### src/rtl/multicycle_cu.sv
// Multi-cycle control unit: sequences fetch/decode/execute/memory/writeback over a
// req/ack memory handshake, owns the N/Z flags, counts retired instructions, faults on memory timeout.
module multicycle_cu #(
   parameter int MEM_TIMEOUT = 16,
   parameter int CNT_W       = 32
) (
   input  logic             clk,
   input  logic             rst_n,
   input  logic [2:0]       op_code,
   input  logic [2:0]       branch,
   input  logic [1:0]       alu_flags,
   input  logic             im_ack,
   input  logic             dm_ack,
   output logic             im_req,
   output logic             dm_req,
   output logic             dm_we,
   output logic             ir_we,
   output logic             pc_we,
   output logic             pc_sel,
   output logic [1:0]       alu_op,
   output logic             rf_we,
   output logic             writeback_sel,
   output logic             rtype_sel,
   output logic             rs2_sel,
   output logic [1:0]       flags,
   output logic             retire,
   output logic [CNT_W-1:0] instret,
   output logic             fault,
   output logic             busy
);

   typedef enum logic [2:0] {
      S_BOOT, S_FETCH, S_DECODE, S_EXEC, S_MEM, S_WB, S_FAULT
   } state_t;

   localparam logic [2:0] OP_ADD = 3'd0, OP_SUB = 3'd1, OP_OR  = 3'd2, OP_AND = 3'd3,
                          OP_CMP = 3'd4, OP_LDR = 3'd5, OP_STR = 3'd6, OP_BR  = 3'd7;
   localparam logic [1:0] ALU_ADD = 2'd0, ALU_SUB = 2'd1;

   // Counter only ever holds 0..MEM_TIMEOUT-1; the cycle that would reach MEM_TIMEOUT leaves for FAULT.
   localparam int              WC_W    = (MEM_TIMEOUT > 1) ? $clog2(MEM_TIMEOUT) : 1;
   localparam logic [WC_W-1:0] TO_LAST = WC_W'((MEM_TIMEOUT > 0) ? MEM_TIMEOUT - 1 : 0);

   state_t           r_state, w_next;
   logic [2:0]       r_op, r_br;
   logic [1:0]       r_flags;
   logic [CNT_W-1:0] r_instret;
   logic [WC_W-1:0]  r_wcnt;

   logic w_wait, w_ack, w_to, w_taken, w_flag_we;

   assign w_wait = (r_state == S_FETCH) || (r_state == S_MEM);
   assign w_ack  = (r_state == S_FETCH) ? im_ack : dm_ack;
   assign w_to   = (MEM_TIMEOUT > 0) && w_wait && !w_ack && (r_wcnt == TO_LAST);

   // flags = {N,Z}; conditions use the registered copy, never the live ALU flags
   always_comb begin
      case (r_br)
         3'd0:    w_taken = r_flags[0];
         3'd1:    w_taken = !r_flags[0];
         3'd2:    w_taken = r_flags[1];
         3'd3:    w_taken = !r_flags[1];
         3'd4:    w_taken = 1'b1;
         default: w_taken = 1'b0;
      endcase
   end

   always_comb begin
      w_next        = r_state;
      w_flag_we     = 1'b0;
      im_req        = 1'b0;
      dm_req        = 1'b0;
      dm_we         = 1'b0;
      ir_we         = 1'b0;
      pc_we         = 1'b0;
      pc_sel        = 1'b0;
      alu_op        = ALU_ADD;
      rf_we         = 1'b0;
      writeback_sel = 1'b0;
      rtype_sel     = 1'b0;
      rs2_sel       = 1'b0;
      retire        = 1'b0;
      case (r_state)
         S_BOOT: w_next = S_FETCH;
         S_FETCH: begin
            im_req = 1'b1;
            if (im_ack) begin
               ir_we  = 1'b1;
               w_next = S_DECODE;
            end else if (w_to) begin
               w_next = S_FAULT;
            end
         end
         S_DECODE: w_next = S_EXEC;
         S_EXEC: begin
            case (r_op)
               OP_ADD, OP_SUB, OP_OR, OP_AND: begin
                  alu_op    = r_op[1:0];
                  rf_we     = 1'b1;
                  w_flag_we = 1'b1;
                  pc_we     = 1'b1;
                  retire    = 1'b1;
                  w_next    = S_FETCH;
               end
               OP_CMP: begin
                  alu_op    = ALU_SUB;
                  w_flag_we = 1'b1;
                  pc_we     = 1'b1;
                  retire    = 1'b1;
                  w_next    = S_FETCH;
               end
               OP_BR: begin
                  pc_we  = 1'b1;
                  pc_sel = w_taken;
                  retire = 1'b1;
                  w_next = S_FETCH;
               end
               default: w_next = S_MEM;
            endcase
         end
         S_MEM: begin
            dm_req = 1'b1;
            if (r_op == OP_STR) begin
               dm_we   = 1'b1;
               rs2_sel = 1'b1;
            end
            if (dm_ack) begin
               if (r_op == OP_STR) begin
                  pc_we  = 1'b1;
                  retire = 1'b1;
                  w_next = S_FETCH;
               end else begin
                  w_next = S_WB;
               end
            end else if (w_to) begin
               w_next = S_FAULT;
            end
         end
         S_WB: begin
            rf_we         = 1'b1;
            writeback_sel = 1'b1;
            rtype_sel     = 1'b1;
            pc_we         = 1'b1;
            retire        = 1'b1;
            w_next        = S_FETCH;
         end
         S_FAULT: w_next = S_FAULT;
         default: w_next = S_BOOT;
      endcase
   end

   always_ff @(posedge clk or negedge rst_n) begin
      if (!rst_n) begin
         r_state   <= S_BOOT;
         r_op      <= OP_ADD;
         r_br      <= 3'd0;
         r_flags   <= 2'b00;
         r_instret <= '0;
         r_wcnt    <= '0;
      end else begin
         r_state <= w_next;
         if (r_state == S_DECODE) begin
            r_op <= op_code;
            r_br <= branch;
         end
         if (w_flag_we) r_flags <= alu_flags;
         if (retire) r_instret <= r_instret + CNT_W'(1);
         // clears whenever we are not stalled in a request state, so each FETCH/MEM entry starts at 0
         if ((MEM_TIMEOUT > 0) && w_wait && !w_ack && !w_to) r_wcnt <= r_wcnt + WC_W'(1);
         else                                                r_wcnt <= '0;
      end
   end

   assign flags   = r_flags;
   assign instret = r_instret;
   assign fault   = (r_state == S_FAULT);
   assign busy    = (r_state != S_BOOT) && (r_state != S_FAULT);

endmodule
### config.mk
export PLATFORM = ihp-sg13g2
export DESIGN_NAME = multicycle_cu
export DESIGN_NICKNAME = d
export VERILOG_FILES = /design/src/rtl/multicycle_cu.sv
export SDC_FILE = /design/constraint.sdc
export NUM_CORES = 1
export LEC_CHECK = 0
export BUFFER_PORTS_ARGS = -buffer_cell sg13g2_buf_2
export CAP_MARGIN = 25
export CORE_UTILIZATION = 50
export CTS_CLUSTER_DIAMETER = 30
export CTS_CLUSTER_SIZE = 5
export DETAILED_ROUTE_END_ITERATION = 7
export PLACE_DENSITY = 0.72
export SYNTH_ARGS = -nofsm -noshare
export SYNTH_HDL_FRONTEND = slang
export SYNTH_SLANG_ARGS = --single-unit
### constraint.sdc
create_clock -name clk -period 2.7 [get_ports clk]
set_clock_uncertainty 0.05 [all_clocks]
set_input_delay 0.27 -clock clk [delete_from_list [all_inputs] [get_ports clk]]
set_output_delay 0.27 -clock clk [all_outputs]
set_load 0.01 [all_outputs]
### ihp-sg13g2_excerpts/config.mk
# From ihp-sg13g2/config.mk (excerpt)
# A value set with ?= is a default, which the design's own settings replace.
export DONT_USE_CELLS += \
sg13g2_lgcp_1 \
sg13g2_sighold \
sg13g2_slgcp_1 \
sg13g2_dfrbp_2
export MIN_ROUTING_LAYER    ?= Metal2
export MAX_ROUTING_LAYER    ?= Metal5
### ihp-sg13g2_excerpts/tech.lef
# From ihp-sg13g2/lef/sg13g2_tech.lef (excerpt)
LAYER Metal2
  TYPE ROUTING ;
  DIRECTION VERTICAL ;
  PITCH 0.48 ;
  WIDTH 0.20 ;
END Metal2
LAYER Metal3
  TYPE ROUTING ;
  DIRECTION HORIZONTAL ;
  PITCH 0.42 ;
  WIDTH 0.20 ;
END Metal3
LAYER Metal4
  TYPE ROUTING ;
  DIRECTION VERTICAL ;
  PITCH 0.48 ;
  WIDTH 0.20 ;
END Metal4
LAYER Metal5
  TYPE ROUTING ;
  DIRECTION HORIZONTAL ;
  PITCH 0.42 ;
  WIDTH 0.20 ;
END Metal5
# From ihp-sg13g2/lef/sg13g2_stdcell.lef (excerpt)
SITE CoreSite
  CLASS CORE ;
  SIZE 0.48 BY 3.78 ;
END CoreSite
### ihp-sg13g2_excerpts/setRC.tcl
# From ihp-sg13g2/setRC.tcl (excerpt)
# kohm/um and pF/um, for estimates until the routed wires are extracted.
set_layer_rc -layer Metal2 -resistance 2.53519E-03 -capacitance 1.69121E-04
set_layer_rc -layer Metal3 -resistance 1.54329E-03 -capacitance 1.82832E-04
set_layer_rc -layer Metal4 -resistance 6.31424E-04 -capacitance 1.66454E-04
set_layer_rc -layer Metal5 -resistance 6.84051E-04 -capacitance 8.57431E-05
set_wire_rc -signal -resistance 2.07259E-03 -capacitance 1.73072E-04
set_wire_rc -clock -resistance 2.48603E-03 -capacitance 1.44812E-04
### ihp-sg13g2_excerpts/cells.lib
/* Parts of the Liberty data used for synthesis and timing (excerpt, values as in the source). It
   holds, for a selection of cell families, the type with the most total area after synthesis of the
   first run. Some cells of the worst setup path after synthesis of the first run are included.
   Delay tables are given for some arcs of that path, cut to the rows and columns near its slews and
   loads. Where several tables fit an arc's edges, the slowest sets its delay; tables that set no
   delay on this path are left out. Further tables are examples, with their first few index points
   only. Everything else is left out. */
/* ihp-sg13g2/lib/sg13g2_stdcell_typ_1p20V_25C.lib */
library (sg13g2_stdcell_typ_1p20V_25C) {
  delay_model : table_lookup;
  capacitive_load_unit (1,pf);
  leakage_power_unit : "1pW";
  time_unit : "1ns";
  voltage_unit : "1V";
  input_threshold_pct_fall : 50;
  input_threshold_pct_rise : 50;
  nom_temperature : 25;
  nom_voltage : 1.2;
  output_threshold_pct_fall : 50;
  output_threshold_pct_rise : 50;
  slew_lower_threshold_pct_fall : 20;
  slew_lower_threshold_pct_rise : 20;
  slew_upper_threshold_pct_fall : 80;
  slew_upper_threshold_pct_rise : 80;
  operating_conditions (sg13g2_stdcell_typ_1p20V_25C) {
    process : 1;
    temperature : 25;
    voltage : 1.2;
  }
  lu_table_template (TIMING_DELAY_7x7ds1) {
    variable_1 : input_net_transition;
    variable_2 : total_output_net_capacitance;
  }
  power_lut_template (passive_POWER_7x1ds1) {
    variable_1 : input_transition_time;
  }
  cell (sg13g2_dfrbpq_1) {
    area : 48.9888;
    cell_leakage_power : 510.516;
    pin (Q) {
      direction : "output";
      function : "IQ";
      timing () {
        related_pin : "CLK";
        timing_sense : non_unate;
        timing_type : rising_edge;
        cell_rise (TIMING_DELAY_7x7ds1) {
          index_1 ("0.0186, 0.0966");
          index_2 ("0.0234, 0.039");
          values ( \
            "0.221556, 0.264872", \
            "0.259702, 0.303134" \
          );
        }
      }
    }
    pin (CLK) {
      direction : "input";
      capacitance : 0.00276968;
      rise_capacitance : 0.00296935;
      fall_capacitance : 0.00253673;
      internal_power () {
        rise_power (passive_POWER_7x1ds1) {
          index_1 ("0.0186, 0.0966");
          values ( \
            "0.0110468, 0.0106605" \
          );
        }
      }
    }
    pin (D) {
      direction : "input";
      capacitance : 0.00141962;
      rise_capacitance : 0.00140953;
      fall_capacitance : 0.00142972;
    }
    pin (RESET_B) {
      direction : "input";
      capacitance : 0.00508666;
      rise_capacitance : 0.00509659;
      fall_capacitance : 0.00507838;
    }
    ff (IQ,IQN) {
      clear : "RESET_B'";
      clocked_on : "CLK";
      next_state : "D";
    }
  }
  cell (sg13g2_nand3_1) {
    area : 9.072;
    pin (Y) {
      direction : "output";
      function : "!(A*B*C)";
      timing () {
        related_pin : "B";
        timing_sense : negative_unate;
        timing_type : combinational;
        cell_fall (TIMING_DELAY_7x7ds1) {
          index_1 ("0.0966, 0.174");
          index_2 ("0.001, 0.0234");
          values ( \
            "0.0793009, 0.223065", \
            "0.0964369, 0.254611" \
          );
        }
      }
    }
    pin (A) {
      direction : "input";
      capacitance : 0.00287977;
      rise_capacitance : 0.00291574;
      fall_capacitance : 0.0028438;
    }
    pin (B) {
      direction : "input";
      capacitance : 0.00300949;
      rise_capacitance : 0.00311491;
      fall_capacitance : 0.00290407;
    }
    pin (C) {
      direction : "input";
      capacitance : 0.00297917;
      rise_capacitance : 0.00310025;
      fall_capacitance : 0.00285809;
    }
  }
  cell (sg13g2_nor3_1) {
    area : 9.072;
    cell_leakage_power : 95.0841;
    pin (Y) {
      direction : "output";
      function : "!(A+B+C)";
    }
    pin (A) {
      direction : "input";
      capacitance : 0.00301098;
      rise_capacitance : 0.00297013;
      fall_capacitance : 0.00305182;
    }
    pin (B) {
      direction : "input";
      capacitance : 0.00302226;
      rise_capacitance : 0.00301265;
      fall_capacitance : 0.00303188;
    }
    pin (C) {
      direction : "input";
      capacitance : 0.00289876;
      rise_capacitance : 0.00297618;
      fall_capacitance : 0.00282134;
    }
  }
  cell (sg13g2_nor3_2) {
    area : 16.3296;
    pin (Y) {
      direction : "output";
      function : "!(A+B+C)";
      timing () {
        related_pin : "B";
        timing_sense : negative_unate;
        timing_type : combinational;
        cell_rise (TIMING_DELAY_7x7ds1) {
          index_1 ("0.0966, 0.174, 0.3294");
          index_2 ("0.001, 0.0468");
          values ( \
            "0.0892436, 0.298488", \
            "0.103805, 0.324675", \
            "0.121817, 0.374676" \
          );
        }
      }
    }
    pin (A) {
      direction : "input";
      capacitance : 0.00575969;
      rise_capacitance : 0.00569391;
      fall_capacitance : 0.00582547;
    }
    pin (B) {
      direction : "input";
      capacitance : 0.0057518;
      rise_capacitance : 0.00575015;
      fall_capacitance : 0.00575344;
    }
    pin (C) {
      direction : "input";
      capacitance : 0.00557185;
      rise_capacitance : 0.00574315;
      fall_capacitance : 0.00540054;
    }
  }
  cell (sg13g2_nor4_1) {
    area : 10.8864;
    pin (Y) {
      direction : "output";
      function : "!(A+B+C+D)";
      timing () {
        related_pin : "D";
        timing_sense : negative_unate;
        timing_type : combinational;
        cell_rise (TIMING_DELAY_7x7ds1) {
          index_1 ("0.0966, 0.174, 0.3294");
          index_2 ("0.001, 0.0234");
          values ( \
            "0.0957404, 0.36616", \
            "0.114737, 0.393262", \
            "0.142229, 0.450934" \
          );
        }
      }
    }
    pin (A) {
      direction : "input";
      capacitance : 0.00298675;
      rise_capacitance : 0.0029524;
      fall_capacitance : 0.00302109;
    }
    pin (B) {
      direction : "input";
      capacitance : 0.003003;
      rise_capacitance : 0.00299387;
      fall_capacitance : 0.00301212;
    }
    pin (C) {
      direction : "input";
      capacitance : 0.00297233;
      rise_capacitance : 0.00298617;
      fall_capacitance : 0.00295848;
    }
    pin (D) {
      direction : "input";
      capacitance : 0.00283259;
      rise_capacitance : 0.00292446;
      fall_capacitance : 0.00274073;
    }
  }
  cell (sg13g2_xor2_1) {
    area : 14.5152;
    cell_leakage_power : 184.817;
    pin (X) {
      direction : "output";
      function : "(A^B)";
      timing () {
        related_pin : "B";
        timing_sense : positive_unate;
        timing_type : combinational;
        when : "!A";
        cell_rise (TIMING_DELAY_7x7ds1) {
          index_1 ("0.0966, 0.174, 0.3294");
          index_2 ("0.001, 0.0234, 0.039");
          values ( \
            "0.106176, 0.236836, 0.326459", \
            "0.127468, 0.258204, 0.347816", \
            "0.158904, 0.289961, 0.379787" \
          );
        }
      }
    }
    pin (A) {
      direction : "input";
      capacitance : 0.00574527;
      rise_capacitance : 0.00581365;
      fall_capacitance : 0.00567688;
    }
    pin (B) {
      direction : "input";
      capacitance : 0.00513561;
      rise_capacitance : 0.00521677;
      fall_capacitance : 0.00505445;
    }
  }
}
# Word level (Yosys, flattened, before mapping)
# Index checks and enable logic that the tools add are counted.
totals:
  regBits: 47
  input_bits: 12
  output_inout_bits: 49
  wordCells: 70
op_classes:
  addsub: 2
  n_eq_ne: 18
  n_mux: 27
  reduce_logical: 17
ops:
  columns: ["cell", "n"]
  rows:
  - ["32-bit by 1-bit adder with 32-bit output, second input constant", 1]
  - ["3-bit == test, second input constant", 7]
  - ["3-bit by 2-bit == test with 1-bit output, second input constant", 6]
  - ["3-bit one-hot mux with 6 select lines", 1]
  - ["1-bit two-way mux", 15]
  - ["3-bit two-way mux", 5]
  - ["3-bit by 1-bit == test with 1-bit output, second input constant", 3]
  - ["3-bit logical NOT", 3]
  - ["6-bit OR reduction", 1]
  - ["1-bit one-hot mux with 5 select lines", 1]
  - ["5-bit OR reduction", 1]
  - ["4-bit by 1-bit adder with 4-bit output, second input constant", 1]
  - ["4-bit == test, second input constant", 1]
  - ["1-bit logical AND", 4]
  - ["1-bit logical NOT", 4]
  - ["4-bit two-way mux", 1]
  - ["2-bit one-hot mux with 2 select lines", 1]
  - ["4-bit OR reduction", 1]
  - ["3-bit != test, second input constant", 1]
  - ["1-bit one-hot mux with 3 select lines", 1]
  - ["3-bit nonzero test", 1]
  - ["2-bit two-way mux", 1]
  - ["1-bit one-hot mux with 2 select lines", 1]
  - ["2-bit OR reduction", 1]
  - ["1-bit logical OR", 1]

# Depth between registers and ports, before layout
# Gate-level depths: netlist of the first run.
logic_depth:
  depth_word: 8
  ltp_mapped: 8
  ltp_nobuf: 5

# Least setup slack after synthesis of the first run
# No wires, ideal clock.
synth_timing:
  path_type: "register to register"
  start: "reg r_instret[0] (netlist: instret[0])"
  end: "reg r_instret[29] (netlist: instret[29])"
  setup_ns: 0.125
  arrival_time_ns: 1.109
  required_time_ns: 2.525
  setup_slack_ns: 1.416
  stages_incl_launch_ff: 6
  path_buffers: 0
  synth_period_minus_slack_ns: 1.284
  cell_sequence: "dfrbpq_1 > nand3_1 > nor3_2 > nand4_1 > nor4_1 > xor2_1"
synth_between:
  elab_chain_cells: 1
synth_lines:
  columns: ["element", "line_no", "source"]
  rows:
  - ["start, declared", "47", "logic [CNT_W-1:0] r_instret;"]
  - ["start signal, assigned", "167", "if (retire) r_instret <= r_instret + CNT_W'(1);"]
  - ["32-bit by 1-bit adder with 32-bit output", "167", null]
# No other way between the ends.
# A chain may end at the register's enable or synchronous reset.

# Worst setup path in the final report of the first run
layout_timing:
  start: "reg r_op[1]"
  end: "out pc_we"
layout_between:
  elab_chain_cells: 4
  word_cells_on_any_way: 12
  classes_between: "eq/ne (6); mux (4); reduce/logical (2)"
layout_lines:
  columns: ["element", "line_no", "source"]
  rows:
  - ["start, declared", "45", "logic [2:0] r_op, r_br;"]
  - ["start signal, assigned", "163", "r_op <= op_code;"]
  - ["3-bit == test (tied with other cells)", "96", "case (r_op)"]
  - ["6-bit OR reduction (no line) / 1-bit two-way mux (equally long branches)", null, null]
  - ["1-bit two-way mux, on equally long branches", "96, 127", null]
  - ["1-bit one-hot mux with 3 select lines *", "83", "case (r_state)"]
  - ["end, declared", "18", "output logic pc_we,"]
# Every way passes the cells marked *; elsewhere a longest branch is shown, timed or not.

# Cells and area after synthesis of the first run, for the excerpt's cell types
synth_cells_by_type:
  columns: ["cell", "n", "total_area_um2"]
  rows:
  - ["dfrbpq_1", 47, 2302.5]
  - ["xor2_1", 19, 275.8]
  - ["nor3_1", 21, 190.5]
  - ["nand3_1", 10, 90.7]
  - ["nor4_1", 7, 76.2]
  - ["nor3_2", 1, 16.3]
  - ["types not in the excerpt (20)", 139, 1340.8]
  - ["all cells", 244, 4292.9]

# Cell delays on the worst setup path before layout of the first run
# No wires, ideal clock.
synth_path_start:
  path_type: "register to register"
  launch_clock_arrival_ns: 0.0000
synth_arcs:
  columns: ["cell", "arc", "edges", "input_transition_ns", "load_cap_pF", "cell_delay_ns", "t_out_ns"]
  rows:
  - ["dfrbpq_1", "CLK to Q", "rise to rise", 0.0000, 0.0276, 0.2240, 0.2240]
  - ["nand3_1", "B to Y", "rise to fall", 0.1198, 0.0144, 0.1734, 0.3973]
  - ["nor3_2", "B to Y", "fall to rise", 0.1476, 0.0093, 0.1383, 0.5356]
  - ["nand4_1", "C to Y", "rise to fall", 0.1067, 0.0196, 0.2593, 0.7949]
  - ["nor4_1", "D to Y", "fall to rise", 0.2499, 0.0052, 0.1834, 0.9783]
  - ["xor2_1", "B to X", "rise to rise", 0.1773, 0.0014, 0.1305, 1.1088]
synth_path_end:
  arrival_time_ns: 1.1088
  required_time_ns: 2.5252
  setup_slack_ns: 1.4164

==> metrics.txt, run 1 <==
status finished, final reports clean; area share of the largest cell type after synthesis 53.6%; Critical path origin r_op[1]; Clk Latency, worst-skew pair 230 ps; Die H 128 µm; H-tree depth 3; FILL cells 451; Worst Path Max Fanout 8; via count of the first global-routing pass slightly below 2000; largest net degree at the start of global routing 9; WS Path Type reg -> out; via count 1802; Final Max Tran Viols 0; Post-Route WL 7230 µm; number of detailed-route iterations in the first pass 4; most instantiated cells after synthesis dfrbpq_1 (47), inv_1 (23), nor3_1 (21); Initial Utilization slightly above 50%; post-CTS setup buffer count 0; clock sinks 47; Pleak 235 nW; total die area 16300 µm²; Post-CTS Resized 0; worst vdd ir 4.23 mV; RSZ-0062 raised after global routing no; max-fanout violation count 0; CTS tree built; hold wc startpoint branch[2]; Main synth FF type dfrbpq_1; dpl hpwl between 5000 and 6000 µm; Warnings, synthesis 1; Relative slew margins 86.6%; hold crit path type in -> reg; routed len/inst 22.6 µm; pre-CTS setup slack 1140 ps; remaining global-route overflow 0; vias per std cell 5.65; first-pass GRT wire length 11500 µm; Metal3 wire len about 3300 µm; crit share post-route between 60% and 70%; Worst-Margin Slew 337 ps; Synth Instances approximately 240; FF-to-FF Start instret[3]; Highest Clock Rate 612 MHz; clock buffer depth 2; DRT iter0 DRCs 93; Worst Path Arrival about 1300 ps; endpoints failing hold 0; power density cells 401 nW/µm²; Rows 24; cell area after synthesis 4290 µm²; # port buffers 60; Placer Congestion 0.493; Tap Count 0; share of cells above drive strength 1 around 22%; #FFs+latches synth 47; Syn-to-layout area delta 15.4%; Yosys cell types 26; initial antenna violation count 0; Metal2 wire length approximately 3900 µm; endpoint class of the critical path primary output; top-count cell post-synth dfrbpq_1; Post-Syn Area per Cell 17.6 µm²; post-route setup slack 1070 ps; # hold bufs at CTS 0; Root Driver buf_4; post-synthesis net count 256; synth top area cells dfrbpq_1 (54%), xor2_1 (6.4%), xnor2_1 (6.1%); Setup Viol. Count Final 0; fin crit period 1630 ps; Worst-path clk slew roughly 40 ps; CTS buffer count 9; CP Launch Type flop; Setup TNS 0 ps; routed length on Metal4 68 µm; die width between 100 and 150 µm; IO Count around 60; CORE AREA 8360 µm²; residual DRC count 0; Seq/Total Area, Yosys 53.6%; All-Layer GR Usage 6.47%; Routed Antenna Nets 0; Inserted Diodes 0; max_cap viols 0; nets 332; cell taking the most area after synthesis dfrbpq_1; CP required 2380 ps
-- state kept, by name (all words and copies together) (netlist names) --
register / count
instret: 32
r_state: 3
flags: 2
r_wcnt: 4
r_br: 3
r_op: 3
-- worst max-delay path, cell delays in order, from the launching register on --
cell and delay [ps]:
dfrbpq_1 200, buf_1 160, xor2_1 180, a21oi_2 110
nor2_1 240, inv_1 90, buf_2 100
-- path summary, 6_finish.rpt --
path	slack, ps	endpoint	cells after the start
worst max-delay path	1070	pc_we	6
worst min-delay path	150	r_br[2]	3
worst max register to register	1110	instret[29]	6
worst min register to register	230	instret[31]	1
max in group asynchronous	1720	instret[16]	4
min in group asynchronous	160	r_wcnt[0]	1
-- report_power, final --
group / internal, mW / switching (mW)
Sequential: 1.11 / 0.0918
Combinational: 0.240 / 0.270
Clock: 0.124 / 0.145
-- kinds of logic (layout without fill, tap and decap cells) --
kind of cell | Yosys count | in the layout | synth area share (%)
compound gates | 20 | 20 | 4.48
xor+xnor | 37 | 37 | 12.5
buf+inv | 33 | 108 | 5.92
flops | 47 | 47 | 53.6
mux | 5 | 5 | 2.11
simple gates | 102 | 102 | 21.3
-- metrics by stage --
step	hold WS (ps)	cell area [µm²]	std cells	power, mW	util [%]
after global routing	131	4950	319	2.09	59.2
after floorplan	231	4290	244	1.55	-
after global placement	223	4820	309	1.72	57.6
after detailed placement	218	4820	309	1.73	57.6
final	147	4950	319	1.99	59.2
after CTS	134	4950	319	2.00	59.2
-- cells in the final DEF, fill, tap and decap left out, types with 2 or more instances in the layout --
master,n
a21oi_1,7
and2_1,5
and3_1,2
buf_1,15
buf_2,60
buf_4,9
dfrbpq_1,47
inv_1,24
mux2_1,5
nand2_1,16
nand2b_1,4
nand3_1,10
nand3b_1,5
nand4_1,6
nor2_1,20
nor2b_1,4
nor3_1,21
nor4_1,7
o21ai_1,11
xnor2_1,18
xor2_1,19
-- final cells by class --
type / count / area (µm²) / share of cell area, %
Inverter: 23 / 125 / 2.53
Sequential cell: 47 / 2300 / 46.5
Multi-Input combinational cell: 164 / 1740 / 35.1
Timing Repair Buffer: 75 / 653 / 13.2
Clock buffer: 9 / 131 / 2.64
Clock inverter: 1 / 5.44 / 0.110
-- per-layer routing --
| layer | part of all wire (%) | vias to the layer above | GRT usage, % |
|---|---|---|---|
| Metal4 | 0.94 | 0 | 0 |
| Metal2 | 54 | 799 | 15.8 |
| Metal3 | 45 | 10 | 10.6 |
| Metal1 | - | 993 | - |
| Metal5 | 0 | - | 0 |
Power figures use the tool's default switching activity.
==> inputs of run 2 (changes only) <==
clock period = 1.6 ns   (was 2.7 ns; I/O delays follow)
==> run 2 against run 1 <==
  * Critical path depth fell by 1
  * Global-route usage fell by 0.096 points
  * Routed wire length up 0.53%
==> metrics.txt, run 2 (synthesis gave the netlist of run 1 again) <==
status finished, final reports clean (unchanged); die width 128 µm (unchanged); RSZ-0062 raised after global routing no (unchanged); Highest Clock Rate 709 MHz; share of cells above drive strength 1 22.5% (was 22.3%); DRT iter0 DRCs 64 (was 93); clock sinks 47 (unchanged); Post-Route WL 7260 µm (was 7230 µm); Internal 2.50 mW (was 1.48 mW); Pleak 232 nW (was 235 nW); FF-to-FF setup slack 200 ps (was 1110 ps); FF-to-FF Start instret[0] (was instret[3]); Clk pwr share 13.2% (was 13.6%); CP required 1390 ps (was 2380 ps); cell chain of the critical path xor2_1 > a21oi_2 > nor2_1 > inv_1 > buf_2 (was buf_1 > xor2_1 > a21oi_2 > nor2_1 > inv_1 > buf_2); Worst-path clk slew 40 ps (about the same); Tap Count 0 (unchanged); clock buffer depth 2 (unchanged); FILL cells 461 (was 451); hold crit path type in -> reg (unchanged); crit share post-route between 80% and 90%; H-tree depth 3 (unchanged); worst reg-to-reg path cell count 6 (unchanged); total die area 16300 µm² (unchanged); placed insts 313 (was 309); Root Driver buf_4 (unchanged); routed length on Metal4 31 µm (was 68 µm); Initial Utilization 51.3% (unchanged); WHS Path Cells 3 (unchanged); routed len/inst 22.4 µm (was 22.6 µm); Setup Viol. Count Final 0 (unchanged); initial antenna violation count 0 (unchanged); first-pass GRT wire length 11400 µm (was 11500 µm); worst vdd ir 6.94 mV (was 4.23 mV); Setup TNS 0 ps (unchanged); endpoints failing hold 0 (unchanged); number of detailed-route iterations in the first pass 4 (unchanged); Worst Path Arrival 1200 ps (was 1310 ps); # port buffers 60 (unchanged); nets 337 (was 332); fin crit period ~1400 ps; most frequent cells in the layout buf_2 (61), dfrbpq_1 (47), inv_1 (24) (was buf_2 (60), dfrbpq_1 (47), inv_1 (24)); max-fanout violation count 0 (unchanged); CP Launch Type flop (unchanged); Seq pwr share 60.9% (was 60.8%); CORE AREA 8360 µm² (unchanged); sequential cell area 2300 µm² (unchanged); overall power 3.35 mW (was 1.99 mW); Clk Latency, worst-skew pair 230 ps (about the same); commonest non-fill, non-tap cell in the layout buf_2 (unchanged); dpl hpwl 5860 µm (was 5750 µm); CTS buffer count 9 (unchanged); via count 1831 (was 1802); remaining global-route overflow 0 (unchanged); Placer Congestion 0.494 (was 0.493); endpoint class of the critical path primary output (unchanged); Routed Antenna Nets 0 (unchanged); crit path capture pc_we (unchanged); Inserted Diodes 0 (unchanged); Metal2 wire length 3930 µm (was 3870 µm); Relative slew margins 89.7% (was 86.6%); Final Max Tran Viols 0 (unchanged); max reg flops 32 (unchanged); Switching Fraction 25.4% (was 25.5%); Critical path origin r_op[0] (was r_op[1]); Worst Path Max Fanout 6 (was 8); Rows 24 (unchanged); Worst R2R End instret[29] (unchanged); vias per std cell 5.65 (about the same); Gate power share 25.8% (was 25.7%); via count of the first global-routing pass 1909 (was 1924); max_cap viols 0 (unchanged); All-Layer GR Usage 6.38% (was 6.47%); Worst path slowest cell dfrbpq_1 (was nor2_1); area of the multi-input gates 1750 µm² (was 1740 µm²); IO Count 61 (unchanged); WS Path Type reg -> out (unchanged); Psw 0.853 mW (was 0.507 mW); largest net degree at the start of global routing 9 (unchanged); # hold bufs at CTS 0 (unchanged); Finished Layout Cells 324 (was 319); Worst-Margin Slew 259 ps (was 337 ps); residual DRC count 0 (unchanged); power density cells 670 nW/µm² (was 401 nW/µm²); critical path's largest stage delay 250 ps (was 240 ps); Die H 128 µm (unchanged); CTS tree built (unchanged); Metal3 wire len 3300 µm (was 3290 µm); Syn-to-layout area delta 16.5% (was 15.4%)
[run 2: what timing repair did]
item	CTS	global route
setup buffers	0	1
resized for setup	0	1
setup endpoints to repair	0	1
[run 2: worst max-delay path, delay by kind of cell, from the launching register on]
kind	cells	cell delay (ps)
flip-flops	1	250
AND/OR/NAND/NOR	1	240
XOR/XNOR	1	180
buffers and inverters	2	190
AO/OA/AOI/OAI	1	120
[run 2: how the worst min path moves through the flow]
stage	from	to	slack, ps
2_1_floorplan	rst_n	flags[0]	210
3_3_place_gp	instret[8]	instret[8]	230
3_5_place_dp	instret[17]	instret[17]	230
4_1_cts	branch[2]	r_br[2]	30
5_1_grt	branch[2]	r_br[2]	40
6_report	branch[2]	r_br[2]	40
[run 2: per-stage QoR]
step           hold slack (ps)  setup WS, ps  utilization (%)  instance area (µm²)
2_1_floorplan              206           316                -                 4290
3_3_place_gp               228           244             58.0                 4850
6_report                  39.6           189             59.8                 5000
5_1_grt                   36.8          49.1             59.8                 5000
3_5_place_dp               232           217             58.0                 4850
4_1_cts                   30.3           175             59.6                 4980
[run 2: metal layers]
layer | vias to the layer above | share of wire [%] | global-route usage, %
Metal1 | 1005 | - | -
Metal2 | 818 | 54 | 16.1
Metal3 | 8 | 45 | 10.1
Metal4 | 0 | 0.43 | 0
Metal5 | - | 0 | 0
[run 2: cell type report]
cell class / count / area share (%)
sequential: 47 / 46.0
multi-input combinational: 164 / 34.9
timing repair buffer: 80 / 13.8
clock buffer: 9 / 2.61
inverter: 23 / 2.50
clock inverter: 1 / 0.109
[run 2: power by group through the flow]
stage	clock network, mW	logic, mW	registers (mW)
2_1_floorplan	0	0.577	2.05
3_3_place_gp	0	0.863	2.05
3_5_place_dp	0	0.875	2.06
4_1_cts	0.458	0.878	2.04
5_1_grt	0.501	0.966	2.07
6_report	0.443	0.867	2.04
==> inputs of run 3 (changes only) <==
CORE_UTILIZATION = 40   (was 50)
PLACE_DENSITY = 0.59   (was 0.72)
SETUP_SLACK_MARGIN = 0.2   (was default)
==> run 3 against run 2 <==
  * Critical path depth grew 1
  * First-iteration DRC count grew 9.4%
  * Worst hold slack is essentially flat
  * Setup slack gained 110 ps
  * Critical endpoint is now instret[30]
==> metrics.txt, run 3 (synthesis gave the netlist of run 1 again) <==
placed insts 315 (was 313); IO Count 61 (unchanged); Worst-path clk slew 50 ps (was 40 ps); endpoints failing hold 0 (unchanged); worst reg-to-reg path cell count 6 (unchanged); commonest non-fill, non-tap cell in the layout buf_2 (unchanged); Worst R2R End instret[30] (was instret[29]); CTS tree built (unchanged); Die H 139 µm (was 128 µm); crit-path most repeated cell nor4_2; hold crit path type in -> reg (unchanged); CP Launch Type flop (unchanged); share of cells above drive strength 1 25.4% (was 22.5%); worst hold slack 39.6 ps (about the same); Worst Path Arrival 1360 ps (was 1200 ps); fin area 5210 µm² (was 5000 µm²); Setup Viol. Count Final 0 (unchanged); residual DRC count 0 (unchanged); # hold bufs at CTS 0 (unchanged); Initial Utilization 40.8% (was 51.3%); clock buffer depth 2 (unchanged); WHS Path Cells 3 (unchanged); CP required 1660 ps (was 1390 ps); Finished Layout Cells 343 (was 324); largest net degree at the start of global routing 9 (unchanged); RSZ-0062 raised after global routing no (unchanged); FILL cells 641 (was 461); initial antenna violation count 0 (unchanged); Root Driver buf_4 (unchanged); Post-Route WL 7700 µm (was 7260 µm); most frequent cells in the layout buf_2 (64), dfrbpq_1 (43), buf_1 (35) (was buf_2 (61), dfrbpq_1 (47), inv_1 (24)); fin crit period 1300 ps (was 1410 ps); Setup TNS 0 ps (unchanged); via count 1856 (was 1831); dpl hpwl 5950 µm (was 5860 µm); DRT iter0 DRCs 70 (was 64); routed len/inst 22.5 µm (was 22.4 µm); die width 139 µm (was 128 µm); status finished, final reports clean (unchanged); Highest Clock Rate 768 MHz (was 709 MHz); Placer Congestion 0.510 (was 0.494); Rows 27 (was 24); # port buffers 60 (unchanged); Tap Count 0 (unchanged); Worst Path Max Fanout 3 (was 6); CORE AREA 10500 µm² (was 8360 µm²); FF-to-FF Start instret[8] (was instret[0]); power density cells 661 nW/µm² (was 670 nW/µm²); Worst-Margin Slew 346 ps (was 259 ps); Routed Antenna Nets 0 (unchanged); area of the multi-input gates 1800 µm² (was 1750 µm²); Clk Latency, worst-skew pair 230 ps (about the same); Pleak 351 nW (was 232 nW); max_cap viols 0 (unchanged); total die area 19200 µm² (was 16300 µm²); max reg flops 32 (unchanged); vias per std cell 5.41 (was 5.65); H-tree depth 3 (unchanged); nets 356 (was 337); All-Layer GR Usage 5.57% (was 6.38%); clock sinks 47 (unchanged); cell chain of the critical path nand3_1 > nor4_2 > nand4_1 > buf_2 > nor4_2 > xor2_1 (was xor2_1 > a21oi_2 > nor2_1 > inv_1 > buf_2); critical path's largest stage delay 210 ps (was 250 ps); Inserted Diodes 0 (unchanged); Relative slew margins 86.2% (was 89.7%); endpoint class of the critical path flop (was primary output); CTS buffer count 9 (unchanged); remaining global-route overflow 0 (unchanged); worst vdd ir 5.83 mV (was 6.94 mV); Final Max Tran Viols 0 (unchanged); max-fanout violation count 0 (unchanged); via count of the first global-routing pass 1925 (was 1909); WS Path Type reg -> reg (was reg -> out); Syn-to-layout area delta 21.3% (was 16.5%); FF-to-FF setup slack 300 ps (was 200 ps); Placed Area 4860 µm² (was 4850 µm²); Worst path slowest cell dfrbpq_1 (unchanged); first-pass GRT wire length 12100 µm (was 11400 µm); crit share post-route 81.4% (was 88.2%); hold wc startpoint op_code[0] (was branch[2]); number of detailed-route iterations in the first pass 4 (unchanged); sequential cell area 2310 µm² (was 2300 µm²); hold path endpoint r_op[0] (was r_br[2])
## run 3: cell types whose count changed in the layout (fill, tap and decap cells not counted), moves of 2 or more
cell      previous run  this run
buf_1               19        35
nor4_1               6         3
dfrbpq_1            47        43
nor4_2               1         4
buf_2               61        64
nor3_2               1         3
dfrbpq_2             0         4
nor3_1              21        19
## run 3: worst max-delay path: cells and delay by family (launching register included)
family                 cells  cell delay (ps)
XOR/XNOR                   1              130
buffers and inverters      1              120
flip-flops                 1              210
AND/OR/NAND/NOR            4              670
## run 3: area by class of cell
type | instances | area share (%)
Clock buffer | 9 | 2.51
Timing Repair Buffer | 99 | 16.0
Clock inverter | 1 | 0.105
Sequential cell | 47 | 44.4
Multi-Input combinational cell | 164 | 34.6
Inverter | 23 | 2.40
## run 3: repair_timing
item	in CTS	in global routing
pin swaps	2	7
gates resized for setup	2	12
setup buffers	4	14
hold endpoints to repair	0	0
setup endpoints to repair	14	26
## run 3: metal layers
| metal | up-vias | global-route usage, % | wire length, µm |
|---|---|---|---|
| Metal1 | 1046 | - | - |
| Metal2 | 806 | 13.9 | 4250 |
| Metal3 | 4 | 8.98 | 3440 |
| Metal4 | 0 | 0 | 14 |
| Metal5 | - | 0 | 0 |
## run 3: metrics by stage
stage | total power [mW] | utilization, % | worst slack, ps
CTS | 3.41 | 47.9 | 201
floorplan | 2.62 | - | 316
finish | 3.44 | 49.4 | 298
detailed placement | 2.93 | 46.1 | 137
global route | 3.65 | 49.4 | 199
global placement | 2.92 | 46.1 | 173
## run 3: worst max-delay path by stage
stage | start | end | slack [ps] | cells after the start
after floorplan | instret[0] | instret[29] | 320 | 5
after global placement | r_op[0] | instret[8] | 170 | 6
after detailed placement | instret[7] | instret[30] | 140 | 5
after CTS | r_state[2] | instret[21] | 200 | 8
after global routing | instret[1] | instret[27] | 200 | 6
final | instret[8] | instret[30] | 300 | 6
## run 3: where the power goes
group	switching [mW]	internal, mW	total, mW
clock network	0.248	0.209	0.457
registers	0.160	1.89	2.05
logic	0.474	0.464	0.938
